File: src/rtl/wishbone_master_xactor.sv
// Pipelined Wishbone B4 master: client requests become STB beats inside one CYC,
// and ACK/ERR terminations return in issue order through a response FIFO.
module wishbone_master_xactor #(
  parameter int ADDR_WIDTH      = 32,
  parameter int DATA_WIDTH      = 32,
  parameter int MAX_OUTSTANDING = 8
) (
  input  logic                    CLK,
  input  logic                    RST,
  input  logic                    req_valid,
  output logic                    req_ready,
  input  logic                    req_we,
  input  logic [DATA_WIDTH/8-1:0] req_sel,
  input  logic [ADDR_WIDTH-1:0]   req_adr,
  input  logic [DATA_WIDTH-1:0]   req_dat,
  output logic                    rsp_valid,
  input  logic                    rsp_ready,
  output logic [DATA_WIDTH-1:0]   rsp_dat,
  output logic                    rsp_we,
  output logic                    rsp_err,
  output logic                    CYC_O,
  output logic                    STB_O,
  output logic                    WE_O,
  output logic [ADDR_WIDTH-1:0]   ADR_O,
  output logic [DATA_WIDTH/8-1:0] SEL_O,
  output logic [DATA_WIDTH-1:0]   DAT_O,
  input  logic                    STALL_I,
  input  logic                    ACK_I,
  input  logic                    ERR_I,
  input  logic [DATA_WIDTH-1:0]   DAT_I,
  output logic                    protocol_err
);
  localparam int SW = DATA_WIDTH / 8;
  localparam int CW = $clog2(MAX_OUTSTANDING + 1);
  localparam int PW = $clog2(MAX_OUTSTANDING);
  localparam int EW = DATA_WIDTH + 2;
  localparam logic [CW:0] MAX_L = (CW+1)'(MAX_OUTSTANDING);

  logic                  stb_q, stb_d, we_q, we_d, cyc_q, cyc_d, perr_q, perr_d;
  logic [ADDR_WIDTH-1:0] adr_q, adr_d;
  logic [SW-1:0]         sel_q, sel_d;
  logic [DATA_WIDTH-1:0] dat_q, dat_d;
  logic [CW-1:0]         out_q, out_d, cnt_q, cnt_d;
  logic [PW-1:0]         wptr_q, wptr_d, rptr_q, rptr_d;
  logic [EW-1:0]         mem_q [MAX_OUTSTANDING];
  logic [EW-1:0]         push_data, head;
  logic                  beat, term, elig, credit_ok, dir_ok, accept, push, pop;
  logic [CW:0]           load;

  always_comb begin
    beat      = stb_q && !STALL_I;
    term      = ACK_I || ERR_I;
    // A termination is only legal for a beat already issued or issuing now
    elig      = term && ((out_q != '0) || beat);
    // Reserve a FIFO slot for every beat in flight: ACK cannot be stalled
    load      = {1'b0, out_q} + {1'b0, cnt_q} + (CW+1)'(stb_q);
    credit_ok = load < MAX_L;
    dir_ok    = !cyc_q || (req_we == we_q);
    req_ready = (!stb_q || !STALL_I) && credit_ok && dir_ok;
    accept    = req_valid && req_ready;
    push      = elig;
    pop       = (cnt_q != '0) && rsp_ready;
    push_data = {(we_q ? {DATA_WIDTH{1'b0}} : DAT_I), we_q, ERR_I};

    stb_d = stb_q;
    we_d  = we_q;
    adr_d = adr_q;
    sel_d = sel_q;
    dat_d = dat_q;
    if (accept) begin
      stb_d = 1'b1;
      we_d  = req_we;
      adr_d = req_adr;
      sel_d = req_sel;
      dat_d = req_dat;
    end else if (beat) begin
      stb_d = 1'b0;
    end

    out_d = out_q;
    if (beat && !elig)      out_d = out_q + CW'(1);
    else if (!beat && elig) out_d = out_q - CW'(1);

    cnt_d = cnt_q;
    if (push && !pop)      cnt_d = cnt_q + CW'(1);
    else if (!push && pop) cnt_d = cnt_q - CW'(1);

    wptr_d = push ? wptr_q + PW'(1) : wptr_q;
    rptr_d = pop  ? rptr_q + PW'(1) : rptr_q;
    cyc_d  = stb_d || (out_d != '0);
    perr_d = perr_q || (term && !elig);
  end

  always_ff @(posedge CLK or posedge RST) begin
    if (RST) begin
      stb_q  <= 1'b0;
      we_q   <= 1'b0;
      adr_q  <= '0;
      sel_q  <= '0;
      dat_q  <= '0;
      cyc_q  <= 1'b0;
      out_q  <= '0;
      cnt_q  <= '0;
      wptr_q <= '0;
      rptr_q <= '0;
      perr_q <= 1'b0;
    end else begin
      stb_q  <= stb_d;
      we_q   <= we_d;
      adr_q  <= adr_d;
      sel_q  <= sel_d;
      dat_q  <= dat_d;
      cyc_q  <= cyc_d;
      out_q  <= out_d;
      cnt_q  <= cnt_d;
      wptr_q <= wptr_d;
      rptr_q <= rptr_d;
      perr_q <= perr_d;
    end
  end

  // Storage needs no reset: validity is tracked by the pointers and count
  always_ff @(posedge CLK) begin
    if (push) mem_q[wptr_q] <= push_data;
  end

  assign head         = mem_q[rptr_q];
  assign rsp_valid    = (cnt_q != '0);
  assign rsp_dat      = head[EW-1:2];
  assign rsp_we       = head[1];
  assign rsp_err      = head[0];
  assign CYC_O        = cyc_q;
  assign STB_O        = stb_q;
  assign WE_O         = we_q;
  assign ADR_O        = adr_q;
  assign SEL_O        = sel_q;
  assign DAT_O        = dat_q;
  assign protocol_err = perr_q;
endmodule

File: config.mk
export PLATFORM = ihp-sg13g2
export DESIGN_NAME = wishbone_master_xactor
export DESIGN_NICKNAME = d
export VERILOG_FILES = /design/src/rtl/wishbone_master_xactor.sv
export SDC_FILE = /design/constraint.sdc
export NUM_CORES = 1
export LEC_CHECK = 0
export ABC_CLOCK_PERIOD_IN_PS = 4300
export BUFFER_PORTS_ARGS = -buffer_cell sg13g2_buf_2
export CORE_UTILIZATION = 35
export CTS_CLUSTER_DIAMETER = 30
export DETAILED_ROUTE_END_ITERATION = 12
export REMOVE_ABC_BUFFERS = 1
export SETUP_SLACK_MARGIN = 0.05
export SYNTH_ARGS = -nofsm -noshare
export SYNTH_HDL_FRONTEND = slang
export SYNTH_SLANG_ARGS = --single-unit
File: constraint.sdc
create_clock -name CLK -period 4.3 [get_ports CLK]
set_input_delay 0.86 -clock CLK [delete_from_list [all_inputs] [get_ports CLK]]
set_output_delay 0.86 -clock CLK [all_outputs]
set_load 0.005 [all_outputs]
==> results of run 1 <==
[cell families after synthesis]
| logic type | Yosys count |
|---|---|
| flops | 358 |
| simple gates | 349 |
| compound gates | 276 |
| mux | 189 |
| buf+inv | 152 |
| xor+xnor | 12 |
| other cells | 1 |
[area by class of cell]
type                       count  area, um^2
multi-input combinational    826       10300
fill                        4699       45700
timing repair buffer         354        2960
clock buffer                 140        6110
tie                          272        1970
inverter                       7        38.1
sequential                   358       17500
clock inverter                59         403
[where the power goes]
group          switching [mW]  internal [mW]  total (mW)
Clock                    1.57           4.58        6.15
Combinational            1.74           1.99        3.74
Sequential              0.504           6.34        6.85
[layout by cell type (no fill, tap or decap), drive strengths merged, types with 4 or more instances in the layout]
master and n:
tiehi 272, a22oi 4, nand3 6, xor2 4, buf 494, nor2 11
nand2 265, inv 66, a21o 5, nor3 4, mux4 68, o21ai 264
dfrbpq 358, nand2b 37, nand4 8, nor4 4, mux2 121, xnor2 8
[layer usage]
layer | part of all wire, % | vias to the layer above | track usage (%)
Metal1 | - | 5999 | -
Metal2 | 49 | 5117 | 15.6
Metal3 | 49 | 103 | 12.6
Metal4 | 1.3 | 2 | 0.0356
Metal5 | 0.010 | - | 0
[worst min path at each step]
stage / cells after the start / endpoint / slack [ps] / from
floorplan: 2 / mem_q[1][10] / 260 / mem_q[1][10]
detailed placement: 1 / protocol_err / 270 / protocol_err
CTS: 1 / protocol_err / 280 / protocol_err
global route: 2 / mem_q[6][10] / 290 / mem_q[6][10]
finish: 1 / protocol_err / 280 / protocol_err
global placement: 2 / mem_q[1][31] / 270 / mem_q[1][31]
[state kept, by name, summed over array words and instances, names as in the netlist]
signal        flops
DAT_O            32
protocol_err      1
cnt_q             4
SEL_O             4
mem_q           272
WE_O              1
CYC_O             1
out_q             4
STB_O             1
rptr_q            3
wptr_q            3
ADR_O            32
[through the flow]
step | hold slack (ps) | util [%] | instance area, um^2 | std cells | total power, mW
floorplan | 262 | - | 29900 | 1463 | 9.61
global placement | 271 | 38.6 | 32800 | 1817 | 10.6
detailed placement | 274 | 38.6 | 32800 | 1817 | 10.6
CTS | 281 | 46.2 | 39300 | 2016 | 16.8
global route | 290 | 46.2 | 39300 | 2016 | 17.4
finish | 279 | 46.2 | 39300 | 2016 | 16.7
[critical path, cell delays in order (launching register included)]
cell and delay [ps]:
dfrbpq_1 310, buf_1 350, buf_1 420, mux4_1 330, mux2_1 150, buf_2 90
==> summary.txt, run 1 <==
Crit path from = rptr_q[0]
Nets = 2044
R2r startpoint = out_q[1]
Setup TNS = 0 ps
Clk Latency, worst-skew pair = 330 ps
Longest Clk Path Bufs = 3
Mux cell area share after synthesis = 16.0%
Synth cell types = 35
Crit Path Category = reg -> out
End point of the critical path = rsp_dat[25]
Max-fanout violation count = 1
Area Overhead vs Synth = 31.1%
DRC violations left = 0
Initial core utilization = 35.3%
Post-synth top area cell = dfrbpq_1
Metal2 Routed Length = 28.4 mm
CTS Hold Buffers Added = 0
Overall routing resource usage = 7.02%
H-tree depth = 4
Metal4 wire len = 743 um
Worst slew margin = 79.3%
Result of the run = complete, but fails checks
Worst setup SP type = flop
XOR/XNOR Fraction of Synth Area = 0.580%
Final period util = 66.1%
Compound-Gate Fraction of Synth Area = 8.45%
Hold Crit Class = reg -> reg
Pwr dens = 425 nW/um^2
Core Footprint = 85100 um^2
CP required = 3440 ps
Most used flip-flop cell after synthesis = dfrbpq_1
Dpl hpwl = 43.6 mm
Max FO, Critical Path = 8
Max Cap Viol = 0
Worst slack at placement = 1710 ps
Worst-Margin Slew = 519 ps
Full die area = 107000 um^2
Most common cell in the netlist = dfrbpq_1
Total gr overflow = 0
Die width = 328 um
Wire per inst = 28.5 um
Largest family of logic cells by synthesized area = multiplexers
TritonCTS clock tree = built
Number of global-route vias before repair = 12396
Synthesized flop and latch total = 358
Worst Skew = 8.31 ps
Sequential fraction of the synthesis area = 58.4%
Worst r2r dst = mem_q[2][21]
# diodes = 0
Failing checks = fanout limit
PostCTS Resize Cnt = 0
Metal3 wire len = 28.4 mm
Clk root buf = buf_16
Final Setup Violations = 0
Post-synthesis simple-gate area fraction = 9.38%
Final Hold Vio Count = 0
Number of DRC markers in iteration 0 = 381
Clock transition at path regs = 20 ps
R2R depth = 11
Final number of max-transition violations = 0
Global-route wire length before repair = 88.0 mm
Die height = 328 um
Ys Warns = 1
Commonest cells in the netlist = dfrbpq_1, o21ai_1, nand2_1
Tmin final = 2840 ps
CP Data Arrival Time = 1980 ps
Largest net degree at the start of global routing = 17
Top cells by area, synth = dfrbpq_1, mux4_1, o21ai_1, mux2_1, nand2_1
Antenna-violating nets left = 0
Max Clock Freq = 352 MHz
Total leakage power = 3200 nW
Post-Route WL = 57.5 mm
Vias per Instance = 5.57
GP Congestion = 0.628
Vias = 11221
CTS Buf Count = 117
Port Buffers = 215
Setup Fix Bufs, Post-CTS = 0
Max IR drop VDD = 6300 uV
CTS Sinks = 358
Tap Cells = 0
Share of cells above drive strength 1 = 20.7%
Detailed Routing Iterations Pass 1 = 5
Mapped Cells = 1337
Synth Cell Area = 30000 um^2
Reg2reg setup slack = 2190 ps
Critical path capture point type = output pin
RSZ-0062 raised after global routing = no
# rows = 77
I/O pin cnt = 216
Synth top area share = 58.4%
Avg Cell Area, Syn = 22.4 um^2
PnR worst setup slack = 1460 ps
Initial antenna violation count = 0
No activity file was read; power rests on OpenSTA's default activity.
==> run 2: changes to the inputs <==
--- a/config.mk
+++ b/config.mk
@@ -5,7 +5,7 @@
 export SDC_FILE = /design/constraint.sdc
 export NUM_CORES = 1
 export LEC_CHECK = 0
-export ABC_CLOCK_PERIOD_IN_PS = 4300
+export ABC_CLOCK_PERIOD_IN_PS = 2600
 export BUFFER_PORTS_ARGS = -buffer_cell sg13g2_buf_2
 export CORE_UTILIZATION = 35
 export CTS_CLUSTER_DIAMETER = 30
==> constraint.sdc (replaced) <==
create_clock -name CLK -period 2.6 [get_ports CLK]
set_input_delay 0.52 -clock CLK [delete_from_list [all_inputs] [get_ports CLK]]
set_output_delay 0.52 -clock CLK [all_outputs]
set_load 0.005 [all_outputs]
==> run 2 against run 1 <==
Compared with the run above: the run still ends with fanout limit unresolved; sequential share of layout area is 0.31 points lower; largest power group unchanged; count of clock-buffer cells in the layout rose by 1; combinational power up 67%; register-to-register slack lost 1500 ps; total power up 66%; critical path type unchanged.
==> summary.txt, run 2 (synthesis results as in run 1) <==
Result of the run = complete, but fails checks
Failing checks = fanout limit
Max FFs per register = 272 (unchanged)
H-tree depth = 4 (unchanged)
Total gr overflow = 0 (unchanged)
Port Buffers = 215 (unchanged)
Final-layout fill cell count = 4710 (+0.23%)
# diodes = 0 (unchanged)
Overall Power = 27.7 mW (+66%)
Most common cell after layout, fill and taps aside = dfrbpq_1
Final Hold Vio Count = 0 (unchanged)
Vias per Instance = 5.49 (-1.3%)
DRC violations left = 0 (unchanged)
Area Overhead vs Synth = 32.0%
Max FO, Critical Path = 8 (unchanged)
TritonCTS clock tree = built
Worst slack at placement = 397 ps (-1310 ps)
Total leakage power = 3190 nW (-0.51%)
Die height = 328 um (unchanged)
Detailed Routing Iterations Pass 1 = 6 (+1)
Longest Clk Path Bufs = 3 (unchanged)
PnR worst setup slack = 362 ps (-1100 ps)
Number of DRC markers in iteration 0 = 409 (+7.3%)
Final period util = 86.1%
Initial core utilization = 35.3% (unchanged)
CTS Hold Buffers Added = 0 (unchanged)
RSZ-0062 raised after global routing = no
Initial antenna violation count = 0 (unchanged)
Max-fanout violation count = 1 (unchanged)
Final number of max-transition violations = 0 (unchanged)
Worst-Margin Slew = 743 ps (+224 ps)
Antenna-violating nets left = 0 (unchanged)
Final Setup Violations = 0 (unchanged)
Commonest non-fill, non-tap cells in the layout = dfrbpq_1, tiehi, o21ai_1
Wire per inst = 27.5 um (-3.4%)
PostCTS Resize Cnt = 0 (unchanged)
Clock transition at path regs = 20 ps (about the same)
Largest register by flop count = mem_q
Setup TNS = 0 ps (unchanged)
Share of cells above drive strength 1 = 21.8% (+1.1 points)
Clk root buf = buf_16
Post-Route WL = 56.0 mm (-2.5%)
Tap Cells = 0 (unchanged)
Tmin final = 2240 ps
GP Congestion = 0.628 (about the same)
Largest net degree at the start of global routing = 17 (unchanged)
Core Footprint = 85100 um^2 (unchanged)
Vias = 11172 (-0.44%)
CP required = 2080 ps (-1360 ps)
Max Clock Freq = 447 MHz
Number of global-route vias before repair = 12352 (-0.35%)
CTS Buf Count = 119 (+1.7%)
Critical path capture point type = output pin
CTS Sinks = 358 (unchanged)
Clk Latency, worst-skew pair = 330 ps (about the same)
Setup Fix Bufs, Post-CTS = 0 (unchanged)
Pwr dens = 700 nW/um^2 (+64%)
Design area = 39600 um^2 (+0.71%)
Post-place instance area = 33100 um^2 (+0.79%)
Die width = 328 um (unchanged)
CP Data Arrival Time = 1720 ps (-260 ps)
Hold Crit Class = reg -> reg
Dpl hpwl = 42.6 mm (-2.2%)
Overall routing resource usage = 6.83% (-0.18 points)
Max IR drop VDD = 15000 uV (+140%)
Worst Skew = 9.84 ps (+1.53 ps)
Nets = 2064 (+0.98%)
Global-route wire length before repair = 85.7 mm (-2.5%)
# rows = 77 (unchanged)
Worst slew margin = 70.4% (-8.9 points)
Full die area = 107000 um^2 (unchanged)
Max Cap Viol = 0 (unchanged)
I/O pin cnt = 216 (unchanged)
Worst setup SP type = flop
Crit Path Category = reg -> out
[run 2: cell count changes in the layout (fill, tap and decap cells not counted), moves of 3 or more]
cell and delta:
inv_2 -3, buf_1 -9, buf_2 +19, buf_8 +5, buf_4 +4
[run 2: final cells by class]
type | instances | area, um^2 | share of cell area, %
Sequential cell | 358 | 17500 | 44.3
Multi-Input combinational cell | 826 | 10300 | 26.0
Clock buffer | 141 | 6130 | 15.5
Timing Repair Buffer | 372 | 3220 | 8.12
Tie cell | 272 | 1970 | 4.98
Clock inverter | 58 | 397 | 1.00
Inverter | 7 | 38.1 | 0.0962
[run 2: routing by layer]
| metal | wire, um | vias up | track usage (%) | part of all wire [%] |
|---|---|---|---|---|
| Metal5 | 0 | - | 0 | 0 |
| Metal4 | 807 | 0 | 0.0198 | 1.4 |
| Metal3 | 26800 | 106 | 12.0 | 48 |
| Metal2 | 28400 | 5012 | 15.6 | 51 |
| Metal1 | - | 6054 | - | - |
[run 2: worst paths after layout]
path / from / end / slack, ps / cells after the start
max in group asynchronous: RST / cnt_q[1] / 1420 / 5
max reg2reg: out_q[0] / mem_q[5][2] / 680 / 7
min reg2reg: mem_q[4][13] / mem_q[4][13] / 280 / 2
max: rptr_q[0] / rsp_dat[1] / 360 / 5
min in group asynchronous: RST / ADR_O[7] / 560 / 2
min: mem_q[4][13] / mem_q[4][13] / 280 / 2
[run 2: worst max-delay path, stage by stage, from the launching register on]
cell      delay [ps]
dfrbpq_1         300
buf_2            200
buf_1            330
mux4_1           330
mux2_1           130
buf_2            100
[run 2: metrics by stage]
step | hold WS, ps | util [%] | std cells
after floorplan | 262 | - | 1463
after global placement | 270 | 38.9 | 1835
after detailed placement | 275 | 38.9 | 1835
after CTS | 281 | 46.6 | 2034
after global routing | 293 | 46.6 | 2034
final | 279 | 46.6 | 2034
[run 2: power breakdown]
part | internal, mW | total (mW) | switching (mW)
Combinational | 3.38 | 6.23 | 2.85
Sequential | 10.5 | 11.3 | 0.836
Clock | 7.60 | 10.2 | 2.56
Total | 21.5 | 27.7 | 6.25
==> run 3: changes to the inputs <==
--- a/config.mk
+++ b/config.mk
@@ -5,6 +5,7 @@
 export SDC_FILE = /design/constraint.sdc
 export NUM_CORES = 1
 export LEC_CHECK = 0
+export ABC_AREA = 1
 export ABC_CLOCK_PERIOD_IN_PS = 2600
 export BUFFER_PORTS_ARGS = -buffer_cell sg13g2_buf_2
 export CORE_UTILIZATION = 35
==> run 3 against run 2 <==
Compared with the run above: non-clock buffer count shrank 2; wire length is 11% higher; the flow still finishes with violations (fanout limit); first-iteration DRC count increased by 17%; sequential cell count unchanged; cell count grew 6.2%; register-to-register slack gained 250 ps; critical endpoint is now rsp_dat[6]; area after synthesis decreased by 1.3%; final area increased by 1.4%; combinational power is 2% higher.
==> summary.txt, run 3 <==
Result of the run = complete, but fails checks
Failing checks = fanout limit
Tmin final = 2330 ps (+87.4 ps)
Most used flip-flop cell after synthesis = dfrbpq_1
Crit Path Category = reg -> out
Largest net degree at the start of global routing = 17 (unchanged)
Final Setup Violations = 0 (unchanged)
Nets = 2186 (+5.9%)
Worst setup SP type = flop
Initial antenna violation count = 0 (unchanged)
Number of DRC markers in iteration 0 = 477 (+17%)
Clk root buf = buf_16
Hold Crit Class = reg -> reg
Final period util = 89.4% (+3.4 points)
Overall routing resource usage = 7.59% (+0.76 points)
Final Hold Vio Count = 0 (unchanged)
DRC violations left = 0 (unchanged)
Worst Hold Launch = protocol_err
CP required = 2080 ps (about the same)
FF/Latch Area = 17500 um^2 (unchanged)
Critical Path Max Stage Delay = 220 ps (-110 ps)
Post-Route WL = 61.9 mm (+11%)
Post-synth top area cell = dfrbpq_1
Net Switching = 6.95 mW (+11%)
Hold path depth = 1 (-1)
CP Data Arrival Time = 1810 ps (+90 ps)
Clock transition at path regs = 20 ps (about the same)
Final number of max-transition violations = 0 (unchanged)
Metal2 Routed Length = 30.3 mm (+7.0%)
Post-place instance area = 33300 um^2 (+0.55%)
Max FO, Critical Path = 8 (unchanged)
Commonest non-fill, non-tap cells in the layout = dfrbpq_1, tiehi, mux2_1
Most common cell after layout, fill and taps aside = dfrbpq_1
Dpl hpwl = 45.8 mm (+7.5%)
Worst Skew = 9.41 ps (-0.427 ps)
Synth Cell Area = 29600 um^2 (-1.3%)
Max FFs per register = 272 (unchanged)
CTS Buf Count = 115 (-3.4%)
Hold Path Sink = protocol_err
Commonest cells in the netlist = dfrbpq_1, mux2_1, o21ai_1
CTS Hold Buffers Added = 0 (unchanged)
Synth cell types = 28 (-20%)
Critical path's slowest cell = dfrbpq_1
RSZ-0062 raised after global routing = no
Port Buffers = 215 (unchanged)
Hold_ws = 287 ps (+8.09 ps)
Post-Layout Cell Count = 2161 (+6.2%)
Max Cap Viol = 0 (unchanged)
Reg2reg setup slack = 930 ps (+250 ps)
Most used cell, CP = buf_1
Metal3 wire len = 30.5 mm (+14%)
Worst slew margin = 80.2% (+9.8 points)
Share of power burned in registers = 40.5% (-0.4 points)
Antenna-violating nets left = 0 (unchanged)
Overall Power = 28.8 mW (+3.9%)
Worst slack at placement = 600 ps (+203 ps)
Max IR drop VDD = 16500 uV (+11%)
Critical-path cell list = buf_1 -> buf_1 -> buf_1 -> buf_1 -> buf_1 -> a21oi_1 -> o21ai_1 -> a22oi_1 -> buf_2
Initial core utilization = 35.5% (+0.22 points)
Critical path capture point type = output pin
Tap Cells = 0 (unchanged)
Die height = 326 um (-0.60%)
Combinational power share = 22.0% (-0.5 points)
CTS Sinks = 358 (unchanged)
PostCTS Resize Cnt = 0 (unchanged)
Most common cell in the netlist = dfrbpq_1
I/O pin cnt = 216 (unchanged)
# rows = 76 (-1.3%)
Share of cells above drive strength 1 = 19.8% (-2.0 points)
Placed insts = 1961 (+6.9%)
Mapped Cells = 1454 (+8.8%)
Wire per inst = 28.6 um (+4.0%)
Max-fanout violation count = 1 (unchanged)
H-tree depth = 4 (unchanged)
Core Footprint = 83400 um^2 (-1.9%)
R2r startpoint = WE_O
Area Overhead vs Synth = 35.7%
Number of global-route vias before repair = 13018 (+5.4%)
Full die area = 106000 um^2 (-1.2%)
Total leakage power = 3050 nW (-4.5%)
Avg Cell Area, Syn = 20.4 um^2 (-9.3%)
Pwr dens = 717 nW/um^2 (+2.5%)
TritonCTS clock tree = built
Clock power frac = 37.5% (+0.8 points)
Synth top area share = 59.2% (+0.79 points)
PnR worst setup slack = 275 ps (-87.4 ps)
Vias = 11946 (+6.9%)
Worst r2r dst = mem_q[4][11]
Sequential fraction of the synthesis area = 59.2% (+0.79 points)
Design area = 40200 um^2 (+1.4%)
Global-route wire length before repair = 93.9 mm (+9.6%)
Longest Clk Path Bufs = 3 (unchanged)
# diodes = 0 (unchanged)
Ys Warns = 1 (unchanged)
Metal4 wire len = 1.09 mm (+35%)
Detailed Routing Iterations Pass 1 = 4 (-2)
Max Clock Freq = 430 MHz (-3.8%)
Worst-Margin Slew = 496 ps (-247 ps)
Internal Power = 21.8 mW (+1.8%)
Vias per Instance = 5.53 (+0.64%)
Synthesized flop and latch total = 358 (unchanged)
Clk Latency, worst-skew pair = 340 ps (about the same)
Switching Share = 24.1% (+1.6 points)
Final-layout fill cell count = 4631 (-1.7%)
Total gr overflow = 0 (unchanged)
Multi-input logic area = 9980 um^2 (-3.3%)
GP Congestion = 0.607 (-3.3%)
Die width = 326 um (-0.60%)
Setup Fix Bufs, Post-CTS = 0 (unchanged)
Top cells by area, synth = dfrbpq_1, mux2_1, o21ai_1, a21oi_1, nand2_1
R2R depth = 6 (-1)
Largest register by flop count = mem_q
==> run 3: worst max path at each step <==
stage	start	to	slack [ps]	cells past startpoint
after floorplan	WE_O	ADR_O[0]	-2020	5
after global placement	STALL_I	mem_q[5][24]	610	11
after detailed placement	STALL_I	mem_q[2][19]	600	10
after CTS	rptr_q[0]	rsp_dat[6]	240	9
after global routing	rptr_q[0]	rsp_dat[6]	100	9
final	rptr_q[0]	rsp_dat[6]	270	9
==> run 3: area by class of cell <==
| class | count | area share, % |
|---|---|---|
| tie cells | 272 | 4.91 |
| flip-flops and latches | 358 | 43.7 |
| inverters | 116 | 1.58 |
| repair buffers | 370 | 7.83 |
| clock buffers | 152 | 16.3 |
| clock inverters | 48 | 0.885 |
| multi-input cells | 845 | 24.8 |
==> run 3: cell families (layout without fill, tap and decap cells) <==
logic type,count (synthesis),after routing,share of synthesized area [%]
flip-flops,358,358,59.2
XOR/XNOR,14,14,0.686
other,1,272,0.0245
buffers and inverters,250,686,7.04
AO/OA/AOI/OAI,339,339,11.6
AND/OR/NAND/NOR,251,251,6.66
multiplexers,241,241,14.8
==> run 3: worst max-delay path, delay by kind of cell (launching register included) <==
kind,cells,cell delay (ps)
AOI/OAI and AO/OA,3,260
buffers and inverters,6,1000
DFF,1,220
==> run 3: metal layers <==
layer | vias to the layer above | share of wire [%] | global-route usage (%)
Metal4 | 0 | 1.8 | 0.0520
Metal2 | 5442 | 49 | 17.1
Metal3 | 179 | 49 | 13.5
Metal5 | - | 0 | 0
Metal1 | 6325 | - | -
==> run 3: power groups by stage <==
stage / sequential [mW] / clock, mW / combinational, mW
after floorplan: 11.6 / 0 / 3.95
after global placement: 11.7 / 0 / 6.23
after detailed placement: 11.7 / 0 / 6.37
after CTS: 11.7 / 10.8 / 6.42
after global routing: 11.9 / 11.1 / 7.06
final: 11.7 / 10.8 / 6.34
==> run 3: metrics by stage <==
step	setup TNS (ps)	utilization [%]
after floorplan	-201670	-
after global placement	0	39.9
after detailed placement	0	39.9
after CTS	0	48.2
after global routing	0	48.2
final	0	48.2
